Note: the PDK is modified. The flow below ran on ASAP7 with modified .lib files, in which the cells' delays, pin capacitances and power were randomly rescaled. The results are therefore not those of the original ASAP7. The other PDK files (.lef, .gds, wire RC) are unchanged.

--- src/rtl/decode_pkg.sv ---
// Shared decode types and constants: opcode enum, E_Control field layout,
// W_Control encodings and the full E_Control value set.
package decode_pkg;

  typedef enum logic [3:0] {
    OP_BR   = 4'h0,
    OP_ADD  = 4'h1,
    OP_LD   = 4'h2,
    OP_ST   = 4'h3,
    OP_JSR  = 4'h4,
    OP_AND  = 4'h5,
    OP_LDR  = 4'h6,
    OP_STR  = 4'h7,
    OP_RTI  = 4'h8,
    OP_NOT  = 4'h9,
    OP_LDI  = 4'hA,
    OP_STI  = 4'hB,
    OP_JMP  = 4'hC,
    OP_RES  = 4'hD,
    OP_LEA  = 4'hE,
    OP_TRAP = 4'hF
  } opcode_e;

  typedef struct packed {
    logic [1:0] alu_control;
    logic [1:0] pcselect1;
    logic       pcselect2;
    logic       op2select;
  } e_control_t;

  localparam logic [1:0] W_ALU = 2'b00;
  localparam logic [1:0] W_MEM = 2'b01;
  localparam logic [1:0] W_PC  = 2'b10;

  localparam e_control_t E_ADD_REG = 6'h00;
  localparam e_control_t E_ADD_IMM = 6'h01;
  localparam e_control_t E_AND_REG = 6'h10;
  localparam e_control_t E_AND_IMM = 6'h11;
  localparam e_control_t E_NOT     = 6'h20;
  localparam e_control_t E_PCREL   = 6'h06;
  localparam e_control_t E_BASEREL = 6'h08;
  localparam e_control_t E_JMP     = 6'h0C;
  localparam e_control_t E_NONE    = 6'h00;

  function automatic logic is_unsupported(input opcode_e op);
    return (op == OP_JSR) || (op == OP_RTI) || (op == OP_RES) || (op == OP_TRAP);
  endfunction

endpackage

--- src/rtl/decode_ctrl_lut.sv ---
// Combinational opcode-to-control mapping for the decode stage.
// Optional illegal-opcode flag present only with DECODE_ILLEGAL_DET_EN.
module decode_ctrl_lut
  import decode_pkg::*;
(
  input  opcode_e     opcode,
  input  logic        imm_flag,
  output e_control_t  e_control,
  output logic [1:0]  w_control,
  output logic        mem_control
`ifdef DECODE_ILLEGAL_DET_EN
  ,
  output logic        illegal
`endif
);

  always_comb begin
    e_control   = E_NONE;
    w_control   = W_ALU;
    mem_control = 1'b0;
    case (opcode)
      OP_ADD:  e_control = imm_flag ? E_ADD_IMM : E_ADD_REG;
      OP_AND:  e_control = imm_flag ? E_AND_IMM : E_AND_REG;
      OP_NOT:  e_control = E_NOT;
      OP_BR, OP_ST:
               e_control = E_PCREL;
      OP_LD: begin
        e_control = E_PCREL;
        w_control = W_MEM;
      end
      OP_LDI: begin
        e_control   = E_PCREL;
        w_control   = W_MEM;
        mem_control = 1'b1;
      end
      OP_STI: begin
        e_control   = E_PCREL;
        mem_control = 1'b1;
      end
      OP_LEA: begin
        e_control = E_PCREL;
        w_control = W_PC;
      end
      OP_LDR: begin
        e_control = E_BASEREL;
        w_control = W_MEM;
      end
      OP_STR:  e_control = E_BASEREL;
      OP_JMP:  e_control = E_JMP;
      default: ;
    endcase
  end

`ifdef DECODE_ILLEGAL_DET_EN
  assign illegal = is_unsupported(opcode);
`endif

endmodule

--- src/rtl/decode_stage.sv ---
// Decode pipeline stage: registers instruction, next-PC and decoded controls.
// Define DECODE_ILLEGAL_DET_EN to add illegal_op / illegal_cnt outputs.
module decode_stage
  import decode_pkg::*;
(
  input  logic        clock,
  input  logic        reset,
  input  logic        enable_decode,
  input  logic [15:0] dout,
  input  logic [15:0] npc_in,
  output logic [15:0] IR,
  output logic [15:0] npc_out,
  output logic [5:0]  E_Control,
  output logic        Mem_Control,
  output logic [1:0]  W_Control,
  output logic        decode_valid
`ifdef DECODE_ILLEGAL_DET_EN
  ,
  output logic        illegal_op,
  output logic [7:0]  illegal_cnt
`endif
);

  e_control_t e_next;
  logic [1:0] w_next;
  logic       m_next;
`ifdef DECODE_ILLEGAL_DET_EN
  logic       ill_next;
`endif

  decode_ctrl_lut u_lut (
    .opcode      (opcode_e'(dout[15:12])),
    .imm_flag    (dout[5]),
    .e_control   (e_next),
    .w_control   (w_next),
    .mem_control (m_next)
`ifdef DECODE_ILLEGAL_DET_EN
    ,
    .illegal     (ill_next)
`endif
  );

  always_ff @(posedge clock or posedge reset) begin
    if (reset) begin
      IR           <= '0;
      npc_out      <= '0;
      E_Control    <= '0;
      Mem_Control  <= 1'b0;
      W_Control    <= '0;
      decode_valid <= 1'b0;
    end else if (enable_decode) begin
      IR           <= dout;
      npc_out      <= npc_in;
      E_Control    <= e_next;
      Mem_Control  <= m_next;
      W_Control    <= w_next;
      decode_valid <= 1'b1;
    end
  end

`ifdef DECODE_ILLEGAL_DET_EN
  always_ff @(posedge clock or posedge reset) begin
    if (reset) begin
      illegal_op  <= 1'b0;
      illegal_cnt <= '0;
    end else if (enable_decode) begin
      illegal_op <= ill_next;
      if (ill_next && (illegal_cnt != '1))
        illegal_cnt <= illegal_cnt + 8'd1;
    end
  end
`endif

endmodule
--- config.mk ---
export PLATFORM = asap7
export DESIGN_NAME = decode_stage
export DESIGN_NICKNAME = d
export VERILOG_FILES = /design/src/rtl/decode_pkg.sv /design/src/rtl/decode_ctrl_lut.sv /design/src/rtl/decode_stage.sv
export SDC_FILE = /design/constraint.sdc
export NUM_CORES = 1
export LEC_CHECK = 0
export ABC_AREA = 1
export BUFFER_PORTS_ARGS = -buffer_cell BUFx4_ASAP7_75t_R
export CORE_MARGIN = 2
export CORE_UTILIZATION = 25
export CORNER = TC
export CTS_CLUSTER_DIAMETER = 20
export DETAILED_ROUTE_END_ITERATION = 8
export GPL_TIMING_DRIVEN = 0
export MAX_ROUTING_LAYER = M5
export PLACE_DENSITY = 0.52
export SLEW_MARGIN = 20
export SYNTH_ARGS = -nofsm -noshare
export SYNTH_HDL_FRONTEND = slang
export SYNTH_SLANG_ARGS = --single-unit
export TC_NLDM_LIB_FILES = /design/modified/asap7sc7p5t_AO_RVT_TT_nldm_211120.lib /design/modified/asap7sc7p5t_INVBUF_RVT_TT_nldm_220122.lib /design/modified/asap7sc7p5t_OA_RVT_TT_nldm_211120.lib /design/modified/asap7sc7p5t_SIMPLE_RVT_TT_nldm_211120.lib /design/modified/asap7sc7p5t_SEQ_RVT_TT_nldm_220123.lib
--- constraint.sdc ---
# times in ps, capacitances in fF
create_clock -name clock -period 120 [get_ports clock]
set_clock_uncertainty 10 [all_clocks]
set_input_delay 12 -clock clock [delete_from_list [all_inputs] [get_ports clock]]
set_output_delay 12 -clock clock [all_outputs]
set_load 2 [all_outputs]
--- asap7_excerpts/config.mk ---
# From asap7/config.mk (excerpt)
# The design's config.mk overrides what is set with ?=.
export DONT_USE_CELLS          = *x1p*_ASAP7* *xp*_ASAP7*
export DONT_USE_CELLS          += SDF* ICG*
export IO_PLACER_H             ?= M4
export IO_PLACER_V             ?= M5
export PLACE_DENSITY ?= 0.60
export MIN_ROUTING_LAYER       ?= M2
export MIN_CLK_ROUTING_LAYER   ?= M4
export MAX_ROUTING_LAYER       ?= M7
--- asap7_excerpts/tech.lef ---
# From asap7/lef/asap7_tech_1x_201209.lef (excerpt)
LAYER M1
  TYPE ROUTING ;
  DIRECTION VERTICAL ;
  PITCH 0.036 ;
  WIDTH 0.018 ;
END M1
LAYER M2
  TYPE ROUTING ;
  DIRECTION HORIZONTAL ;
  WIDTH 0.018 ;
  PITCH 0.045 0.036 ;
END M2
LAYER M3
  TYPE ROUTING ;
  DIRECTION VERTICAL ;
  PITCH 0.036 ;
  WIDTH 0.018 ;
END M3
LAYER M4
  TYPE ROUTING ;
  DIRECTION HORIZONTAL ;
  PITCH 0.048 ;
  WIDTH 0.024 ;
END M4
LAYER M5
  TYPE ROUTING ;
  DIRECTION VERTICAL ;
  PITCH 0.048 ;
  WIDTH 0.024 ;
END M5
LAYER M6
  TYPE ROUTING ;
  DIRECTION HORIZONTAL ;
  PITCH 0.064 ;
  WIDTH 0.032 ;
END M6
LAYER M7
  TYPE ROUTING ;
  DIRECTION VERTICAL ;
  PITCH 0.064 ;
  WIDTH 0.032 ;
  TYPE ROUTING ;
  DIRECTION VERTICAL ;
END M7
# From asap7/lef/asap7sc7p5t_28_R_1x_220121a.lef (excerpt)
SITE asap7sc7p5t
  CLASS CORE ;
  SIZE 0.054 BY 0.270 ;
END asap7sc7p5t
--- asap7_excerpts/setRC.tcl ---
# From asap7/setRC.tcl (excerpt)
# kohm/um and fF/um, for estimates until the routed wires are extracted.
set_layer_rc -layer M2 -resistance 4.62311E-02 -capacitance 1.84542E-01
set_layer_rc -layer M3 -resistance 3.63251E-02 -capacitance 1.53955E-01
set_layer_rc -layer M4 -resistance 2.03083E-02 -capacitance 1.89434E-01
set_layer_rc -layer M5 -resistance 1.93005E-02 -capacitance 1.71593E-01
set_layer_rc -layer M6 -resistance 1.18619E-02 -capacitance 1.76146E-01
set_layer_rc -layer M7 -resistance 1.25311E-02 -capacitance 1.47030E-01
set_wire_rc -signal -resistance 3.23151E-02 -capacitance 1.73323E-01
set_wire_rc -clock -resistance 5.13971E-02 -capacitance 1.44549E-01
--- asap7_excerpts/modified/cells.lib ---
/* modified .lib (not the original values) */
/* Excerpt of the modified library that the flow read. It holds, for a selection of cell families,
   the type with the most total area after synthesis of run 1. It also covers part of the worst
   setup path after layout of run 1. Delay tables are given for some arcs of that path, cut to the
   rows and columns near its slews and loads. Further tables are examples, with their first few
   index points only. Units and nominal conditions, the same in each file, are given once. Other
   cells, attributes and tables are omitted. */
/* /design/modified/asap7sc7p5t_AO_RVT_TT_nldm_211120.lib (modified) */
library (asap7sc7p5t_AO_RVT_TT_nldm_211120) {
  delay_model : table_lookup;
  capacitive_load_unit (1,ff);
  leakage_power_unit : "1pW";
  time_unit : "1ps";
  voltage_unit : "1V";
  nom_voltage : 0.7;
  lu_table_template (delay_template_7x7_x1) {
    variable_1 : input_net_transition;
    variable_2 : total_output_net_capacitance;
  }
  power_lut_template (power_template_7x7_x1) {
    variable_1 : input_transition_time;
    variable_2 : total_output_net_capacitance;
  }
  cell (AO21x1_ASAP7_75t_R) {
    area : 0.08748;
    leakage_power () {
      value : 126.186;
    }
    pin (Y) {
      direction : output;
      function : "(A1 * A2) + (B)";
      timing () {
        related_pin : "A1";
        timing_sense : positive_unate;
        timing_type : combinational;
        cell_rise (delay_template_7x7_x1) {
          index_1 ("5, 10");
          index_2 ("0.72, 1.44");
          values ( \
            "12.7897, 15.2999", \
            "13.6395, 16.1486" \
          );
        }
      }
      internal_power () {
        related_pin : "B";
        when : "(!A1 * !A2)";
        rise_power (power_template_7x7_x1) {
          index_1 ("5, 10, 20");
          index_2 ("0.72, 1.44");
          values ( \
            "0.120276, 0.1251", \
            "0.115325, 0.119877", \
            "0.110475, 0.114311" \
          );
        }
      }
    }
    pin (A1) {
      direction : input;
      capacitance : 0.561585;
    }
    pin (A2) {
      direction : input;
      capacitance : 0.57572;
    }
    pin (B) {
      direction : input;
      capacitance : 0.576444;
    }
  }
}
/* /design/modified/asap7sc7p5t_INVBUF_RVT_TT_nldm_220122.lib (modified) */
library (asap7sc7p5t_INVBUF_RVT_TT_nldm_211120) {
  lu_table_template (delay_template_7x7_x1) {
    variable_1 : input_net_transition;
    variable_2 : total_output_net_capacitance;
  }
  cell (BUFx12f_ASAP7_75t_R) {
    area : 0.26244;
    leakage_power () {
      value : 875.843;
    }
    pin (Y) {
      direction : output;
      function : "A";
    }
    pin (A) {
      direction : input;
      capacitance : 2.64745;
    }
  }
  cell (BUFx5_ASAP7_75t_R) {
    area : 0.11664;
    pin (Y) {
      direction : output;
      function : "A";
      timing () {
        related_pin : "A";
        timing_sense : positive_unate;
        timing_type : combinational;
        cell_rise (delay_template_7x7_x1) {
          index_1 ("5, 10, 20");
          index_2 ("2.88, 5.76");
          values ( \
            "13.574, 15.6404", \
            "14.6924, 16.7621", \
            "17.1059, 19.1563" \
          );
        }
      }
    }
    pin (A) {
      direction : input;
      capacitance : 0.711671;
    }
  }
  cell (INVx1_ASAP7_75t_R) {
    area : 0.04374;
    leakage_power () {
      value : 72.1339;
    }
    pin (Y) {
      direction : output;
      function : "!A";
      timing () {
        related_pin : "A";
        timing_sense : negative_unate;
        timing_type : combinational;
        cell_rise (delay_template_7x7_x1) {
          index_1 ("20, 40");
          index_2 ("0.72, 1.44, 2.88");
          values ( \
            "9.85422, 12.9783, 17.9899", \
            "13.3364, 17.5938, 24.0007" \
          );
        }
      }
    }
    pin (A) {
      direction : input;
      capacitance : 0.632327;
    }
  }
}
/* /design/modified/asap7sc7p5t_OA_RVT_TT_nldm_211120.lib (modified) */
library (asap7sc7p5t_OA_RVT_TT_nldm_211120) {
  lu_table_template (delay_template_7x7_x1) {
    variable_1 : input_net_transition;
    variable_2 : total_output_net_capacitance;
  }
  cell (OAI22x1_ASAP7_75t_R) {
    area : 0.1458;
    leakage_power () {
      value : 292.067;
    }
    pin (Y) {
      direction : output;
      function : "(!A1 * !A2) + (!B1 * !B2)";
      timing () {
        related_pin : "A1";
        timing_sense : negative_unate;
        timing_type : combinational;
        cell_rise (delay_template_7x7_x1) {
          index_1 ("5, 10, 20");
          index_2 ("0.72, 1.44");
          values ( \
            "6.60742, 8.49894", \
            "7.40454, 9.3017", \
            "8.86566, 10.9361" \
          );
        }
      }
    }
    pin (A1) {
      direction : input;
      capacitance : 1.16659;
    }
    pin (A2) {
      direction : input;
      capacitance : 1.31694;
    }
    pin (B1) {
      direction : input;
      capacitance : 1.06684;
    }
    pin (B2) {
      direction : input;
      capacitance : 1.22275;
    }
  }
}
/* /design/modified/asap7sc7p5t_SIMPLE_RVT_TT_nldm_211120.lib (modified) */
library (asap7sc7p5t_SIMPLE_RVT_TT_nldm_211120) {
  lu_table_template (delay_template_7x7_x1) {
    variable_1 : input_net_transition;
    variable_2 : total_output_net_capacitance;
  }
  power_lut_template (power_template_7x7_x1) {
    variable_1 : input_transition_time;
    variable_2 : total_output_net_capacitance;
  }
  cell (NAND2x1_ASAP7_75t_R) {
    area : 0.08748;
    leakage_power () {
      value : 73.9008;
    }
    pin (Y) {
      direction : output;
      function : "(!A) + (!B)";
      timing () {
        related_pin : "A";
        timing_sense : negative_unate;
        timing_type : combinational;
        cell_rise (delay_template_7x7_x1) {
          index_1 ("5, 10, 20");
          index_2 ("0.72, 1.44, 2.88");
          values ( \
            "7.8866, 10.1394, 14.5333", \
            "9.1903, 11.517, 15.8963", \
            "11.9705, 14.2534, 18.687" \
          );
        }
      }
    }
    pin (A) {
      direction : input;
      capacitance : 0.81195;
    }
    pin (B) {
      direction : input;
      capacitance : 0.812071;
    }
  }
  cell (NOR2x1_ASAP7_75t_R) {
    area : 0.08748;
    leakage_power () {
      value : 78.7803;
    }
    pin (Y) {
      direction : output;
      function : "(!A * !B)";
      timing () {
        related_pin : "A";
        timing_sense : negative_unate;
        timing_type : combinational;
        cell_rise (delay_template_7x7_x1) {
          index_1 ("5, 10");
          index_2 ("0.72, 1.44, 2.88");
          values ( \
            "10.0658, 13.1087, 19.1032", \
            "11.6966, 14.7635, 20.7891" \
          );
        }
      }
      internal_power () {
        related_pin : "B";
        rise_power (power_template_7x7_x1) {
          index_1 ("5, 10, 20");
          index_2 ("0.72, 1.44");
          values ( \
            "0.266855, 0.272085", \
            "0.258394, 0.266442", \
            "0.252585, 0.256873" \
          );
        }
      }
    }
    pin (A) {
      direction : input;
      capacitance : 0.75102;
    }
    pin (B) {
      direction : input;
      capacitance : 0.762885;
    }
  }
  cell (OR3x1_ASAP7_75t_R) {
    area : 0.08748;
    leakage_power () {
      value : 162.998;
    }
    pin (Y) {
      direction : output;
      function : "(A) + (B) + (C)";
      timing () {
        related_pin : "A";
        timing_sense : positive_unate;
        timing_type : combinational;
        cell_rise (delay_template_7x7_x1) {
          index_1 ("5, 10");
          index_2 ("0.72, 1.44, 2.88");
          values ( \
            "13.1717, 16.2013, 21.9589", \
            "14.8306, 17.8546, 23.6212" \
          );
        }
      }
    }
    pin (A) {
      direction : input;
      capacitance : 0.532358;
    }
    pin (B) {
      direction : input;
      capacitance : 0.497756;
    }
    pin (C) {
      direction : input;
      capacitance : 0.498013;
    }
  }
  cell (TIEHIx1_ASAP7_75t_R) {
    area : 0.04374;
    leakage_power () {
      value : 1.5783;
    }
    pin (H) {
      direction : output;
      function : "1";
    }
  }
}
/* /design/modified/asap7sc7p5t_SEQ_RVT_TT_nldm_220123.lib (modified) */
library (asap7sc7p5t_SEQ_RVT_TT_nldm_220123) {
  lu_table_template (delay_template_7x7) {
    variable_1 : input_net_transition;
    variable_2 : total_output_net_capacitance;
  }
  power_lut_template (passive_power_template_7x1) {
    variable_1 : input_transition_time;
  }
  cell (DFFASRHQNx1_ASAP7_75t_R) {
    area : 0.37908;
    leakage_power () {
      value : 369.35;
    }
    pin (QN) {
      direction : output;
      function : "IQN";
      timing () {
        related_pin : "CLK";
        timing_sense : non_unate;
        timing_type : rising_edge;
        cell_fall (delay_template_7x7) {
          index_1 ("10, 20, 40, 80");
          index_2 ("0.72, 1.44, 2.88");
          values ( \
            "41.6014, 46.0906, 53.088", \
            "44.1866, 48.677, 55.6758", \
            "48.5433, 53.0391, 60.0399", \
            "54.8564, 59.3671, 66.3699" \
          );
        }
      }
    }
    pin (CLK) {
      direction : input;
      capacitance : 0.347174;
      internal_power () {
        when : "(!D * !RESETN * !SETN * !QN)";
        rise_power (passive_power_template_7x1) {
          index_1 ("5, 10, 20");
          values ( \
            "0.261674, 0.258826, 0.254043" \
          );
        }
      }
    }
    pin (D) {
      direction : input;
      capacitance : 0.421259;
    }
    pin (RESETN) {
      direction : input;
      capacitance : 0.554842;
    }
    pin (SETN) {
      direction : input;
      capacitance : 0.809588;
    }
    ff (IQN,IQNN) {
      clear : "!SETN";
      clocked_on : "CLK";
      next_state : "!D";
      preset : "!RESETN";
    }
  }
}
# results with the modified .lib
# Use of the excerpt's cells after synthesis of run 1
[synth_cell_usage]
columns = ["cell", "n", "total_area_um2"]
rows = [
  ["DFFASRHQNx1", 42, 15.921],
  ["NOR2x1", 31, 2.712],
  ["AO21x1", 30, 2.624],
  ["INVx1", 47, 2.056],
  ["BUFx12f", 4, 1.050],
  ["NAND2x1", 10, 0.875],
  ["OAI22x1", 4, 0.583],
  ["OR3x1", 4, 0.350],
  ["TIEHIx1", 1, 0.044],
  ["other types (12)", 17, 1.910],
  ["total", 190, 28.125],
]

# Worst setup path after layout of run 1, arc by arc
# Loads are pin plus wire capacitance. Wire resistance can move a delay away from a plain table lookup.
[layout_launch]
kind = "reg-to-output"
launch_clock_arrival_ps = 34.3
[layout_path_arcs]
columns = ["cell", "pins", "edges", "input_wire_delay_ps", "in_slew_ps", "output_load_fF", "cell_delay_ps", "out_arrival_ps"]
rows = [
  ["DFFASRHQNx1", "CLK->QN", "rise->fall", 0.0, 21.4, 2.37, 53.3, 87.6],
  ["INVx1", "A->Y", "fall->rise", 0.5, 27.3, 0.81, 11.6, 99.7],
  ["BUFx5", "A->Y", "rise->rise", 0.1, 12.6, 2.24, 14.8, 114.5],
]
[layout_capture]
arrival_time_ps = 114.8
required_ps = 98.0
setup_slack_ps = -16.8

# results with the modified .lib
==> reports/metrics.cfg, run 1 <==
[outcome]
outcome = finished with violations
violations = negative setup slack

[timing]
finalSetupViolCount = 42
worst_slack_ps = -16.8
drv_slew = 0
hold_violations = 0
timing.fmax_mhz = 7310
post-route-period-util_pct = 114
rsz0062_at_grt = yes
worstMarginPinSlew_ps = 76.9
slew_headroom_pct = 76.0
finalCriticalPeriod_ps = 137
fin_tns_setup_ps = -448

[yosys]
post-synth-top-count-cell = INVx1
seq_area_frac_synth_pct = 56.6
avgSynthCellArea_um2 = 0.148
netlist_area_um2 = 28.1
synth.area.top_cells = DFFASRHQNx1 (57%), NOR2x1 (9.6%), AO21x1 (9.3%), INVx1 (7.3%), BUFx12f (3.7%)
synthDistinctLibCells = 21
synthTopCellsByCount = INVx1 (47), DFFASRHQNx1 (42), NOR2x1 (31)
ys_warn_count = 1
netlist.area_leader.share_pct = 56.6
yosysTopAreaCell = DFFASRHQNx1
synth-seq-cells = 42
synth_top_flop_cell = DFFASRHQNx1
async_flop_share_pct = 100
syn-instance-count = 190

[drt]
drt-vias-per-instance = 4.96
avgRoutedWirePerCell_um = 1.55
ant_nets = 0
dr.pass1.iters = 2
vias = 2434
drt-initial-drc-count = 57
route.detailed.drc = 0
wl_um = 760

[floorplan]
core_um2 = 108
die_h_um = 14.6
initial_core_util_pct = 26.0
num_rows = 38
die_area_um2 = 213
die_w_um = 14.6
num_io_pins = 77

[layout]
syn2layout_area_growth_pct = 74.9
fin_nets = 449
drive_above_1_share_pct = 48.9
antenna-diode-count = 0

[power]
leakage_uw = 0.0421
p_int_uw = 595
combPwrFrac_pct = 35.1
p_sw_uw = 266
swShare_pct = 30.9
seqPwrFrac_pct = 43.0
power.density_nw_per_um2 = 17500
peakVddDrop_v = 0.00607
p_clk_share_pct = 21.8

[clocking]
cts_tree = built
cts.sink_count = 42
htreeDepth = 2
cts_buffers = 5
clk_pin_slew_ps = 21
clock_latency_ps = 34
cts_max_path_buffers = 2
root_buffer = BUFx2

[global_route]
grt_pass1_wl_mm = 1.18
grt-ovfl-total = 0
grt_max_degree = 19
grt_pass1_vias = 2345
grt_usage_pct = 5.64

[worst_setup_path]
cp.arrival_ps = 115
endpoint_kind = primary output
cp_max_fo = 2
criticalPathCategory = flip-flop to primary output
cp.required_ps = 98
cp-start-kind = flip-flop

[worst_hold_path]
hold_class = input pin to flip-flop

[place]
portBuffers = 75
dp_hpwl_um = 553
globalplace.congestion = 0.552
pre_cts_slack_ps = 9.58

[job]
drv_cap = 0

[critical path, stage by stage (launching register included)]
cell	delay [ps]
DFFASRHQNx1	53
INVx1	12
BUFx5	15
[layout make-up]
cell class	instances	area [um^2]
fillers	589	58.8
repair buffers	176	16.3
flip-flops and latches	42	15.9
multi-input cells	89	8.46
inverters	50	2.39
well taps	76	2.22
tie cells	42	1.84
plain buffers	8	1.37
clock buffers	8	0.700
[metal layers]
layer  track usage (%)  up-vias  wire [um]
M1                   -      971          -
M2                9.15     1287        292
M3                7.94      135        337
M4                2.31       41         80
M5                1.97        0         50
M6                   -        0          0
M7                   -        -          0
[final timing paths]
kind                                               start                        to  slack, ps  depth (start not counted)
worst min-delay path                            dout[15]  E_Control[3]$_DFFE_PP0P_          4                          4
max in group asynchronous                          reset    npc_out[4]$_DFFE_PP0P_         43                          5
min in group asynchronous                          reset        IR[11]$_DFFE_PP0P_          7                          4
worst min register to register  W_Control[0]$_DFFE_PP0P_  W_Control[0]$_DFFE_PP0P_         32                          1
worst max-delay path            E_Control[2]$_DFFE_PP0P_              E_Control[2]        -17                          2
worst max register to register         IR[0]$_DFFE_PP0P_         IR[0]$_DFFE_PP0P_          5                          4
[cells by family (layout without fill, tap and decap cells)]
group	Yosys count	in the layout	share of synthesized area (%)
and+or+nand+nor	46	46	14.5
other	1	42	0.156
AOI/OAI and AO/OA	43	43	15.6
DFF	42	42	56.6
buffers and inverters	58	242	13.2
[sequential cells by signal, summed over array words and instances (netlist names)]
| name | flops |
|---|---|
| decode_valid | 1 |
| Mem_Control | 1 |
| E_Control | 6 |
| npc_out | 16 |
| W_Control | 2 |
| IR | 16 |
[stage by stage]
stage                     instances  area, um^2  hold WS [ps]  utilization, %  total power (uW)
after global placement          382        39.8          18.9            36.8               602
after global routing            491        49.2         0.432            45.5               901
final                           491        49.2          3.61            45.5               861
after floorplan                 231        29.9          5.65               -               504
after detailed placement        384        40.1          18.9            37.1               605
after CTS                       482        48.3          1.22            44.7               862
[power groups by stage]
stage | clock [uW] | sequential, uW | combinational (uW)
3_5_place_dp | 0 | 379 | 226
2_1_floorplan | 0 | 377 | 127
5_1_grt | 209 | 372 | 320
3_3_place_gp | 0 | 379 | 223
4_1_cts | 198 | 370 | 294
6_report | 188 | 371 | 302
[layout by cell type, fill, tap and decap left out]
cell type	n
INVx2	5
OR3x1	4
NAND2x1	10
BUFx2	79
NOR2x1	31
AO21x1	30
AOI21x1	2
INVx3	1
DFFASRHQNx1	42
OA31x2	1
BUFx4f	32
OA22x2	1
BUFx6f	6
OAI21x1	3
BUFx3	31
BUFx12f	4
INVx8	1
OA21x2	1
NOR2x2	1
BUFx5	6
BUFx4	33
AO32x1	1
BUFx8	1
INVx1	43
OAI22x1	4
TIEHIx1	42
[what timing repair did]
action | CTS | global route
hold buffers | 71 | 0
endpoints found under the hold margin | 50 | 0
pin swaps | 0 | 0
gates cloned | 0 | 0
setup endpoints to repair | 42 | 42
setup buffers | 19 | 9
resized for setup | 50 | 6
No activity file was read; power rests on OpenSTA's default activity.
==> run 2: changes to the inputs <==
CAP_MARGIN = 20   (was default)
CORE_MARGIN = default   (was 2)
HOLD_SLACK_MARGIN = 15.0   (was default)
# results with the modified .lib
==> reports/metrics.cfg, run 2 (synthesized netlist as in run 1, its figures left out) <==
[floorplan]
die_area_um2 = 159
num_rows = 38
initial_core_util_pct = 26.0
core_um2 = 108
die_h_um = 12.6
num_io_pins = 77
die_w_um = 12.6

[drt]
avgRoutedWirePerCell_um = 1.30
wl_um = 696
ant_nets = 0
dr.pass1.iters = 3
drt-vias-per-instance = 4.76
drt-initial-drc-count = 37
vias = 2549
route.detailed.drc = 0

[worst_setup_path]
r2r-end = npc_out[0]$_DFFE_PP0P_
r2r_slack_ps = -3
rr_startpoint = npc_out[0]$_DFFE_PP0P_
crit_path_end = E_Control[4]
cp.arrival_ps = 114
criticalPathCategory = flip-flop to primary output
cp-start-kind = flip-flop
endpoint_kind = primary output
startpoint = E_Control[4]$_DFFE_PP0P_
r2r_cells = 5
cp_max_fo = 2
cp.required_ps = 98

[global_route]
grt_pass1_wl_mm = 1.14
grt_pass1_vias = 2558
grt_usage_pct = 7.01
grt-ovfl-total = 0
grt_max_degree = 43

[timing]
slew_headroom_pct = 60.3
finalCriticalPeriod_ps = 136
drv_slew = 0
timing.fmax_mhz = 7360
worstMarginPinSlew_ps = 127
finalSetupViolCount = 43
rsz0062_at_grt = yes
worst_slack_ps = -15.9
post-route-period-util_pct = 113
fin_tns_setup_ps = -393
hold_violations = 0

[place]
dp_hpwl_um = 450
pre_cts_slack_ps = -14.8
place_inst = 382
portBuffers = 75
placed_area_um2 = 39.8
globalplace.congestion = 0.523

[job]
drv_cap = 0

[power]
leakage_uw = 0.0456
peakVddDrop_v = 0.00665
power.density_nw_per_um2 = 16400

[worst_hold_path]
whs_path_depth = 5
hold_class = input pin to flip-flop

[layout]
layout_common_cells = BUFx2 (123), DFFASRHQNx1 (42), TIEHIx1 (42), INVx1 (42)
final_common_cell = BUFx2
finish.utilization_pct = 48.7
syn2layout_area_growth_pct = 87.0
stdcell_count = 536
fin_area_um2 = 52.6
fin_nets = 496
antenna-diode-count = 0
drive_above_1_share_pct = 54.8
reg_top3 = IR: 16 flops, npc_out: 16 flops, E_Control: 6 flops

[clocking]
root_buffer = BUFx2
cts_buffers = 5
htreeDepth = 2
cts_tree = built
cts_max_path_buffers = 2
cts.sink_count = 42
clk_pin_slew_ps = 21
clock_latency_ps = 34

[outcome]
violations = negative setup slack
outcome = finished with violations

-- run 2: where the power goes --
| part | total [uW] | switching, uW | leakage (uW) | internal, uW |
|---|---|---|---|---|
| combinational | 340 | 142 | 0.0359 | 198 |
| clock | 149 | 104 | 0.000474 | 45.9 |
| sequential | 371 | 21.1 | 0.00923 | 350 |
-- run 2: repair_timing --
item                                   CTS  global route
endpoints found under the hold margin   42            62
setup endpoints to repair               42            43
hold buffers                           102            15
gates resized for setup                 45            22
setup buffers                           22             9
pin swaps                                0             0
-- run 2: cell type report --
type,count,area (um^2)
flip-flops and latches,42,15.9
inverters,50,2.41
multi-input cells,89,8.63
clock buffers,6,0.452
tie cells,42,1.84
repair buffers,223,19.8
fillers,597,55.4
well taps,76,2.22
plain buffers,8,1.37
-- run 2: how the worst min path moves through the flow --
stage,from,end
6_report,npc_in[10],npc_out[10]$_DFFE_PP0P_
5_1_grt,npc_in[4],npc_out[4]$_DFFE_PP0P_
4_1_cts,dout[13],IR[13]$_DFFE_PP0P_
3_5_place_dp,enable_decode,decode_valid$_DFFE_PP0P_
3_3_place_gp,enable_decode,decode_valid$_DFFE_PP0P_
2_1_floorplan,dout[12],E_Control[5]$_DFFE_PP0P_
-- run 2: per-layer routing --
metal | up-vias | track usage (%) | wire, um
M1 | 1064 | - | -
M2 | 1335 | 11.6 | 276
M3 | 104 | 11.0 | 346
M4 | 46 | 1.87 | 39
M5 | 0 | 1.88 | 33
M6 | 0 | - | 0
M7 | - | - | 0
-- run 2: critical path: stages, from the launching register on --
cell         delay [ps]
DFFASRHQNx1          53
INVx1                11
BUFx5                15
-- run 2: per-stage QoR --
stage	power, uW	hold WS, ps
2_1_floorplan	504	5.65
3_3_place_gp	599	19.2
3_5_place_dp	600	19.2
4_1_cts	848	-2.78
5_1_grt	902	15.2
6_report	860	17.9
==> run 3: changes to the inputs <==
CORE_ASPECT_RATIO = 1.4   (was default)
# results with the modified .lib
==> reports/metrics.cfg, run 3 (synthesized netlist as in run 1, its figures left out) <==
[outcome]
outcome = finished with violations
violations = negative setup slack

[worst_setup_path]
criticalPathCategory = flip-flop to primary output
rr_startpoint = IR[2]$_DFFE_PP0P_
cp.required_ps = 98
startpoint = E_Control[0]$_DFFE_PP0P_
cp_max_fo = 2
cp.arrival_ps = 114
endpoint_kind = primary output
r2r_cells = 5
r2r_slack_ps = -6
cp-start-kind = flip-flop
r2r-end = IR[2]$_DFFE_PP0P_

[layout]
final_common_cell = BUFx2
fin_nets = 502
reg_top3 = IR: 16 flops, npc_out: 16 flops, E_Control: 6 flops
syn2layout_area_growth_pct = 92.1
antenna-diode-count = 0
drive_above_1_share_pct = 55.5
fill_cells = 584
stdcell_count = 559
finish.utilization_pct = 48.8
layout_common_cells = BUFx2 (117), DFFASRHQNx1 (42), TIEHIx1 (42), INVx1 (42)

[worst_hold_path]
min_from = npc_in[9]
whs_path_depth = 5
hold_class = input pin to flip-flop
holdPathEnd = npc_out[9]$_DFFE_PP0P_

[timing]
worstMarginPinSlew_ps = 33.6
hold_ws_ps = 16.2
post-route-period-util_pct = 113
hold_violations = 0
worst_slack_ps = -15.8
rsz0062_at_grt = yes
finalSetupViolCount = 45
drv_slew = 0
finalCriticalPeriod_ps = 136
timing.fmax_mhz = 7370
slew_headroom_pct = 89.5

[floorplan]
num_rows = 46
num_io_pins = 77
initial_core_util_pct = 25.4
core_um2 = 111
die_w_um = 11.0
die_area_um2 = 160
die_h_um = 14.6

[clocking]
htreeDepth = 2
root_buffer = BUFx4
clk_pin_slew_ps = 14
cts_buffers = 5
cts_max_path_buffers = 2
cts_tree = built
cts.sink_count = 42
clock_latency_ps = 37

[global_route]
grt_max_degree = 19
grt-ovfl-total = 0
grt_pass1_wl_mm = 1.18
grt_usage_pct = 7.47
grt_pass1_vias = 2683

[drt]
vias = 2610
drt-vias-per-instance = 4.67
route.detailed.drc = 0
avgRoutedWirePerCell_um = 1.27
dr.pass1.iters = 2
wl_um = 708
ant_nets = 0
drt-initial-drc-count = 27

[place]
portBuffers = 75
pre_cts_slack_ps = 10.2
dp_hpwl_um = 473
globalplace.congestion = 0.514
place_inst = 400

[power]
swShare_pct = 30.3
p_int_uw = 633
total_power_uw = 909
leakage_uw = 0.0472
peakVddDrop_v = 0.00518
power.density_nw_per_um2 = 16800
combPwrFrac_pct = 38.5
p_clk_share_pct = 20.5
seqPwrFrac_pct = 41.0
p_sw_uw = 276

[job]
drv_cap = 0

==> run 3: cell type report <==
cell class / instances / area, um^2 / area share [%]
sequential: 42 / 15.9 / 29.5
inverter: 50 / 2.41 / 4.45
buffer: 8 / 1.37 / 2.54
timing repair buffer: 229 / 20.5 / 38.0
tap: 92 / 2.68 / 4.96
tie: 42 / 1.84 / 3.40
multi-input combinational: 89 / 8.63 / 16.0
clock buffer: 7 / 0.656 / 1.21
==> run 3: per-layer routing <==
metal / part of all wire, % / track usage, % / vias to the layer above / routed length (um)
M7: 0 / - / - / 0
M6: 0 / - / 0 / 0
M5: 4.7 / 2.31 / 0 / 33
M4: 5.4 / 1.93 / 44 / 38
M3: 52 / 12.6 / 108 / 368
M2: 38 / 11.0 / 1382 / 268
M1: - / - / 1076 / -
==> run 3: metrics by stage <==
step | instance area, um^2 | setup TNS [ps]
floorplan | 29.9 | 0
global placement | 40.3 | -500
detailed placement | 40.5 | 0
CTS | 51.7 | -491
global route | 54.0 | -677
finish | 54.0 | -450
==> run 3: worst max-delay path, stage by stage (launching register included) <==
cell,delay [ps]
DFFASRHQNx1,51
INVx1,11
BUFx5,15
==> run 3: worst max-delay path by stage <==
| stage | to | slack, ps |
|---|---|---|
| after floorplan | E_Control[3]$_DFFE_PP0P_ | 17 |
| after global placement | IR[5]$_DFFE_PP0P_ | -13 |
| after detailed placement | E_Control[0]$_DFFE_PP0P_ | 10 |
| after CTS | E_Control[0] | -16 |
| after global routing | E_Control[0] | -21 |
| final | E_Control[0] | -16 |
==> run 3: what timing repair did <==
item                                    4_1_cts  5_1_grt
endpoints found under the hold margin        84       18
setup buffers                                25       11
endpoints found under the setup margin       42       43
gates resized for setup                      53       16
hold buffers                                103       14
cloned                                        0        0
==> run 3: power groups by stage <==
stage	clock (uW)	sequential [uW]	combinational, uW
after floorplan	0	377	127
after global placement	0	379	220
after detailed placement	0	379	223
after CTS	194	372	325
after global routing	208	374	368
final	186	372	350
